--- config.mk ---
export PLATFORM = asap7
export DESIGN_NAME = sync_frame_packer
export DESIGN_NICKNAME = d
export VERILOG_FILES = /design/src/rtl/sync_frame_packer.sv
export SDC_FILE = /design/constraint.sdc
export NUM_CORES = 1
export LEC_CHECK = 0
export ABC_AREA = 1
export BUFFER_PORTS_ARGS = -buffer_cell BUFx2_ASAP7_75t_R
export CAP_MARGIN = 5
export CORE_MARGIN = 1
export CORE_UTILIZATION = 30
export CORNER = BC
export DETAILED_ROUTE_END_ITERATION = 16
export SLEW_MARGIN = 20
export SYNTH_ARGS = -nofsm -noshare
export SYNTH_HDL_FRONTEND = slang
export SYNTH_SLANG_ARGS = --single-unit
export TNS_END_PERCENT = 30
--- constraint.sdc ---
# times in ps, capacitances in fF
create_clock -name clk -period 240 [get_ports clk]
set_input_delay 24 -clock clk [delete_from_list [all_inputs] [get_ports clk]]
set_output_delay 24 -clock clk [all_outputs]
set_load 1 [all_outputs]
--- src/rtl/sync_frame_packer.sv ---
// Small FIFO that emits exactly one framed word (FIFO head or idle word) per sync beat.
// Optional `define SYNC_FRAME_PARITY_EN adds a registered even-parity output out_parity.
module sync_frame_packer #(
  parameter int                DATA_W    = 8,
  parameter int                DEPTH     = 4,
  parameter int                SEQ_W     = 4,
  parameter logic [DATA_W-1:0] IDLE_WORD = '0,
  parameter int                UF_W      = 8
) (
  input  logic              clk,
  input  logic              rst,
  input  logic              sync_in,
  input  logic [DATA_W-1:0] in_data,
  input  logic              in_valid,
  output logic              in_ready,
  output logic [DATA_W-1:0] out_data,
  output logic              out_valid,
  output logic              out_idle,
  output logic [SEQ_W-1:0]  out_seq,
`ifdef SYNC_FRAME_PARITY_EN
  output logic              out_parity,
`endif
  output logic [UF_W-1:0]   underflow_cnt
);

  localparam int AW = (DEPTH > 1) ? $clog2(DEPTH) : 1;
  localparam int CW = AW + 1;

  logic [DATA_W-1:0] mem [DEPTH];
  logic [AW-1:0]     wr_ptr_reg, rd_ptr_reg;
  logic [CW-1:0]     count_reg;
  logic              sync_prev_reg;
  logic [SEQ_W-1:0]  frame_cnt_reg;
  logic [DATA_W-1:0] out_data_reg;
  logic              out_valid_reg, out_idle_reg;
  logic [SEQ_W-1:0]  out_seq_reg;
  logic [UF_W-1:0]   underflow_cnt_reg;

  logic full, empty, push, beat, pop;

  // Flags come only from registered occupancy, so in_ready has no input path.
  assign full  = (count_reg == CW'(DEPTH));
  assign empty = (count_reg == '0);
  assign push  = in_valid & ~full;
  assign beat  = sync_in & ~sync_prev_reg;
  assign pop   = beat & ~empty;

  // Storage is left unreset; contents are discarded logically by clearing the pointers.
  always_ff @(posedge clk) begin
    if (push) mem[wr_ptr_reg] <= in_data;
  end

  always_ff @(posedge clk or posedge rst) begin
    if (rst) begin
      sync_prev_reg     <= 1'b1;
      wr_ptr_reg        <= '0;
      rd_ptr_reg        <= '0;
      count_reg         <= '0;
      frame_cnt_reg     <= '0;
      out_data_reg      <= IDLE_WORD;
      out_valid_reg     <= 1'b0;
      out_idle_reg      <= 1'b0;
      out_seq_reg       <= '0;
      underflow_cnt_reg <= '0;
    end else begin
      sync_prev_reg <= sync_in;
      out_valid_reg <= beat;
      if (push) wr_ptr_reg <= wr_ptr_reg + AW'(1);
      if (pop)  rd_ptr_reg <= rd_ptr_reg + AW'(1);
      case ({push, pop})
        2'b10:   count_reg <= count_reg + CW'(1);
        2'b01:   count_reg <= count_reg - CW'(1);
        default: count_reg <= count_reg;
      endcase
      if (beat) begin
        out_seq_reg   <= frame_cnt_reg;
        frame_cnt_reg <= frame_cnt_reg + SEQ_W'(1);
        if (pop) begin
          out_data_reg <= mem[rd_ptr_reg];
          out_idle_reg <= 1'b0;
        end else begin
          out_data_reg <= IDLE_WORD;
          out_idle_reg <= 1'b1;
          if (underflow_cnt_reg != '1)
            underflow_cnt_reg <= underflow_cnt_reg + UF_W'(1);
        end
      end
    end
  end

`ifdef SYNC_FRAME_PARITY_EN
  logic out_parity_reg;

  always_ff @(posedge clk or posedge rst) begin
    if (rst) begin
      out_parity_reg <= 1'b0;
    end else if (beat) begin
      out_parity_reg <= pop ? ^{1'b0, mem[rd_ptr_reg]} : ^{1'b1, IDLE_WORD};
    end
  end

  assign out_parity = out_parity_reg;
`endif

  assign in_ready      = ~full;
  assign out_data      = out_data_reg;
  assign out_valid     = out_valid_reg;
  assign out_idle      = out_idle_reg;
  assign out_seq       = out_seq_reg;
  assign underflow_cnt = underflow_cnt_reg;

endmodule

==> impl_metrics.csv, run 1 <==
group,metric,value,unit
floorplanning,coreArea,157,sq um
setup_path,end_kind,"flip-flop",
cts,insertion_delay,46,ps
setup_path,r2r_end,"mem[1][6]",
synthesis,ys_ff_latch,66,
sta,fmax,4810,MHz
synthesis,synth_area_leaders,"DFFASRHQNx1 (27%), DFFHQNx1 (19%), NAND2x1 (11%), OAI21x1 (8.9%), INVx1 (6.8%)",
sta,min_period,208,ps
synthesis,ys_warn_count,1,
layout,drive_gt1_share,27.1,%
synthesis,synthCells,353,
cts,htree_levels,3,
floorplanning,ios,35,
setup_path,max_stage_delay,56,ps
route,wl_m4,69,um
setup_path,path_cells,"NAND2x2, OAI21x1, NOR2x2, NAND2x2, NAND2x1, OAI21x1",
setup_path,required,274,ps
floorplanning,start_util,30.7,%
cts,path_clk_slew,16,ps
sta,relSlewSlack,70.2,%
sta,rsz0062_at_grt,"no",
cts,clk_path_buf_depth,2,
grt,grt_pass1_vias,2864,
setup_path,worstSetupPathDepth,6,
layout,final_cells,534,
synthesis,synth_top_area_share,26.7,%
setup_path,critical_path_class,"reg2reg",
floorplanning,num_rows,46,
synthesis,seq_area_frac_synth,46.1,%
layout,largest_reg_flops,32,
floorplanning,fp.dieH,14.7,um
route,vias,3013,
setup_path,cp-start-kind,"flip-flop",
run_status,status,"finished, final reports clean",
floorplanning,fp.dieArea,216,sq um
placement,place_congestion,0.557,
setup_path,r2r-start,"count_reg[1]",
sta,fin_ws,32.0,ps
synthesis,syn_area,48.2,sq um
setup_path,cp.arrival,242,ps
sta,finalCritPeriodShare,86.7,%
route,drcViolationCount,0,
grt,grt_pass1_wl,1.34,mm
hold_path,min_from,"sync_in",
cts,hold_buffers,10,
route,wl_m2,336,um
cts,cts_tree,"done",
sta,worst_slew_pin_slew,95.4,ps
route,wl_per_cell,1.51,um
floorplanning,die_x,14.7,um
flow_run,drv_cap,0,
placement,io_buffers,34,
grt,grt_max_degree,26,
placement,dpl.hpwl,573,um
grt,grt.total_usage,4.89,%
route,dr_wl_m3,386,um
layout,area_delta_synth_final,17.8,%
placement,pre_cts_slack,37.3,ps
hold_path,min_to,"sync_prev_reg",
sta,setup_viol_count_final,0,
cts,cts_made_buffers,9,
cts,cts_setup_buffers,0,
route,drt_iter0_drc,40,
layout,nNetsFinal,449,
layout,utilization,36.2,%
cts,cts_resized,0,
placement,dp.cells,507,
route,wl,806,um
cts,cts.sinks,66,
layout,diodes,0,
grt,overflow,0,
setup_path,r2r_cells,6,
synthesis,synth_top_area_cell,"DFFASRHQNx1",
power_and_ir_drop,p_leak,28.5,nW
route,dr.pass1.iters,2,
setup_path,crit_path_top_delay_cell,"DFFASRHQNx1",
sta,hold_viol_final,0,
power_and_ir_drop,finalPower,0.00211,W
route,vias_per_cell,5.64,
cts,root_buffer,"BUFx4",
sta,tns,0,ps
setup_path,cp_max_fo,16,
hold_path,holdCritPathClass,"in2reg",
power_and_ir_drop,power.density,37000,mW/mm^2
sta,finalMaxSlewViolations,0,
route,postRouteAntennaNets,0,
synthesis,ys_types,22,
setup_path,cp_top_family,"simple AND/OR/NAND/NOR gates",
setup_path,r2r_slack,32,ps
power_and_ir_drop,ir_drop,0.00578,V
sta,finClkSkew,2.41,ps
setup_path,crit_buf_inv,0,
synthesis,syn_area_per_cell,0.137,sq um
hold_path,worstHoldPathCells,3,
-- Yosys cell counts --
cell type / n
INVx1: 75
NAND2x1: 58
OAI21x1: 37
DFFASRHQNx1: 34
DFFHQNx1: 32
OA21x2: 27
NOR2x1: 18
AO21x1: 13
XOR2x2: 11
AOI21x1: 10
NAND2x2: 9
OAI22x1: 8
BUFx2: 6
AND2x2: 2
AND3x1: 2
BUFx12f: 2
BUFx6f: 2
NOR2x2: 2
XNOR2x2: 2
INVx2: 1
NAND3x1: 1
TIEHIx1: 1
-- where the power goes --
part | switching (W) | internal (W)
clock | 0.000155 | 0.000194
combinational | 0.000512 | 0.000425
sequential | 0.000124 | 0.000696
total | 0.000791 | 0.00131
-- worst max path at each step --
stage	from	slack, ps	endpoint
finish	count_reg[1]	32	mem[1][6]
global route	count_reg[1]	24	mem[1][6]
CTS	count_reg[1]	34	mem[1][6]
detailed placement	count_reg[1]	37	mem[1][6]
global placement	count_reg[1]	41	mem[1][6]
floorplan	count_reg[1]	53	mem[1][2]
-- cells in the final DEF, fill, tap and decap left out, types with 2 or more instances in the layout --
cell type	instances
BUFx3	5
AND2x2	2
BUFx4	9
DFFASRHQNx1	34
OAI21x1	37
XNOR2x2	2
TIEHIx1	34
BUFx4f	2
OAI22x1	8
NOR2x1	18
BUFx2	46
INVx1	75
NAND2x1	58
NOR2x2	2
OA21x2	27
NAND2x2	9
AO21x1	13
AND3x1	2
DFFHQNx1	32
XOR2x2	11
AOI21x1	10
-- metrics by stage --
step           instance area, sq um  hold slack [ps]
2_1_floorplan                  49.7             14.0
3_3_place_gp                   54.0             27.9
3_5_place_dp                   54.0             27.9
4_1_cts                        56.8            0.542
5_1_grt                        56.8            0.848
6_report                       56.8             3.16
-- tightest hold or removal path: stages --
cell and delay, ps:
BUFx2 11, BUFx2 14, BUFx2 13
-- routing by layer --
layer | global-route usage [%] | part of all wire [%]
M2 | 11.2 | 42
M3 | 9.48 | 48
M4 | 1.95 | 8.6
M5 | 1.20 | 1.6
M6 | 0 | 0
M7 | 0 | 0
-- cell families after synthesis --
group | synth area share (%)
AOI/OAI and AO/OA | 21.8
and+or+nand+nor | 18.2
buffers and inverters | 9.52
DFF | 46.1
xor gates and xnor gates | 4.32
other | 0.0907
-- final cells by class --
class	instances	area (sq um)
fillers	726	100
flip-flops and latches	66	22.2
multi-input cells	200	21.4
repair buffers	50	3.72
inverters	76	3.34
well taps	92	2.68
clock buffers	14	1.84
tie cells	34	1.49
clock inverters	2	0.175
Power figures use the tool's default switching activity.
==> run 2, diff against run 1 <==
Settings changed: CELL_PAD_IN_SITES_DETAIL_PLACEMENT set to 1, CELL_PAD_IN_SITES_GLOBAL_PLACEMENT set to 1, PLACE_DENSITY_LB_ADDON set to 0.1.
==> run 2 against run 1 <==
- setup slack better by 0.45 ps
- final cell count up 0.19%
- critical path depth unchanged
- core utilization down 0.26 points
- clock-buffer cell count down 2
- non-clock buffer count up 1
- routed wire length up 11%
- design area down 0.72%
- critical path type unchanged
- largest power group unchanged
- highest routed layer unchanged
==> impl_metrics.csv, run 2 (synthesis results as in run 1) <==
group,metric,value,unit
cts,insertion_delay,47,ps
route,vias,2930,
floorplanning,ios,35,
power_and_ir_drop,intPower,0.00124,W
grt,grt.total_usage,5.54,%
grt,grt_busiest_layer,"M2",
floorplanning,fp.dieArea,216,sq um
placement,dp.cells,508,
route,dr_wl_m3,424,um
grt,grt_max_degree,26,
run_status,status,"finished, final reports clean",
sta,tns,0,ps
sta,relSlewSlack,75.1,%
sta,fin_ws,32.4,ps
route,wl_m2,397,um
route,wl,896,um
placement,place_congestion,0.530,
route,dr.pass1.iters,2,
grt,overflow,0,
cts,cts_made_buffers,9,
placement,pre_cts_slack,36.8,ps
route,postRouteAntennaNets,0,
power_and_ir_drop,ir_drop,0.00575,V
floorplanning,start_util,30.7,%
cts,cts_resized,0,
floorplanning,fp.dieH,14.7,um
floorplanning,num_rows,46,
cts,clk_path_buf_depth,2,
grt,use_m3,10.6,%
layout,drive_gt1_share,26.9,%
sta,finalCritPeriodShare,86.5,%
cts,htree_levels,3,
grt,grt_pass1_vias,3024,
route,drcViolationCount,0,
power_and_ir_drop,p_sw_share,38.8,%
placement,dpl.hpwl,620,um
cts,cts_setup_buffers,0,
layout,layout_common_cells,"INVx1 (77), NAND2x1 (58), BUFx2 (46)",
grt,m2_usage,12.4,%
route,vias_per_cell,5.48,
power_and_ir_drop,p_leak,28.1,nW
power_and_ir_drop,pwr-share-seq,40.3,%
layout,final_cells,535,
grt,grt_pass1_wl,1.47,mm
cts,cts_tree,"done",
route,wl_m4,44,um
power_and_ir_drop,clock_power_share,13.4,%
layout,largest_reg_flops,32,
placement,io_buffers,34,
sta,hold-worst-slack,3.56,ps
sta,setup_viol_count_final,0,
sta,finClkSkew,2.90,ps
floorplanning,coreArea,157,sq um
setup_path,crit_buf_inv,0,
grt,use_m4,1.73,%
sta,rsz0062_at_grt,"no",
floorplanning,die_x,14.7,um
cts,path_clk_slew,17,ps
layout,nNetsFinal,450,
setup_path,cp.arrival,242,ps
sta,worst_slew_pin_slew,79.7,ps
route,drt_iter0_drc,39,
power_and_ir_drop,p_sw,0.000789,W
cts,root_buffer,"BUFx4",
layout,diodes,0,
sta,finalMaxSlewViolations,0,
route,wl_per_cell,1.67,um
layout,final_common_cell,"INVx1",
hold_path,holdCritPathClass,"in2reg",
setup_path,crit_path_top_delay_cell,"DFFASRHQNx1",
setup_path,critical_path_class,"reg2reg",
power_and_ir_drop,power.density,36000,mW/mm^2
sta,fmax,4820,MHz
setup_path,cp-start-kind,"flip-flop",
setup_path,max_stage_delay,56,ps
setup_path,required,275,ps
setup_path,path_cells,"NAND2x2, OAI21x1, NOR2x2, NAND2x2, NAND2x1, OAI21x1",
layout,area_delta_synth_final,17.0,%
sta,min_period,208,ps
power_and_ir_drop,pwr-share-comb,46.2,%
power_and_ir_drop,finalPower,0.00203,W
cts,cts.sinks,66,
setup_path,cp_top_family,"simple AND/OR/NAND/NOR gates",
setup_path,cp_max_fo,16,
sta,hold_viol_final,0,
setup_path,end_kind,"flip-flop",
flow_run,drv_cap,0,
run 2: cell types whose count changed in the layout (fill, tap and decap cells not counted), sizes merged:
cell / change
BUF: -1
INV: +2
run 2: layout make-up:
class	count	area [sq um]
Tie cell	34	1.49
Clock inverter	4	0.233
Timing Repair Buffer	51	3.86
Tap cell	92	2.68
Sequential cell	66	22.2
Multi-Input combinational cell	200	21.4
Fill cell	959	101
Clock buffer	12	1.22
Inverter	76	3.34
run 2: through the flow:
stage | area, sq um | util [%]
final | 56.4 | 36.0
after global routing | 56.4 | 36.0
after CTS | 56.4 | 36.0
after detailed placement | 54.2 | 34.5
after global placement | 54.2 | 34.5
after floorplan | 49.7 | -
run 2: path summary, 6_finish.rpt:
path	start	end	slack, ps	cells after the start
max	count_reg[1]	mem[3][0]	32	6
min	sync_in	sync_prev_reg	4	3
max reg2reg	count_reg[1]	mem[3][0]	32	6
min reg2reg	underflow_cnt[6]	underflow_cnt[7]	36	1
max in group asynchronous	rst	sync_prev_reg	169	4
min in group asynchronous	rst	out_seq[3]	5	3
run 2: power groups by stage:
stage	combinational, W	clock, W	sequential [W]
after floorplan	0.000839	0	0.000827
after global placement	0.000940	0	0.000834
after detailed placement	0.000945	0	0.000835
after CTS	0.000954	0.000281	0.000822
after global routing	0.000996	0.000294	0.000832
final	0.000939	0.000273	0.000819
run 2: worst register-to-register path, stage delays in order (launching register included):
cell	delay (ps)
DFFASRHQNx1	56
NAND2x2	14
OAI21x1	33
NOR2x2	25
NAND2x2	40
NAND2x1	20
OAI21x1	8
run 2: per-layer routing:
metal	share of wire (%)	vias up
M7	0	-
M6	0	0
M5	3.1	0
M4	4.9	28
M3	47	64
M2	44	1621
M1	-	1217
run 2: repair_timing:
item,4_1_cts,5_1_grt
hold buffers,11,0
hold endpoints to repair,37,0
endpoints found under the setup margin,0,0
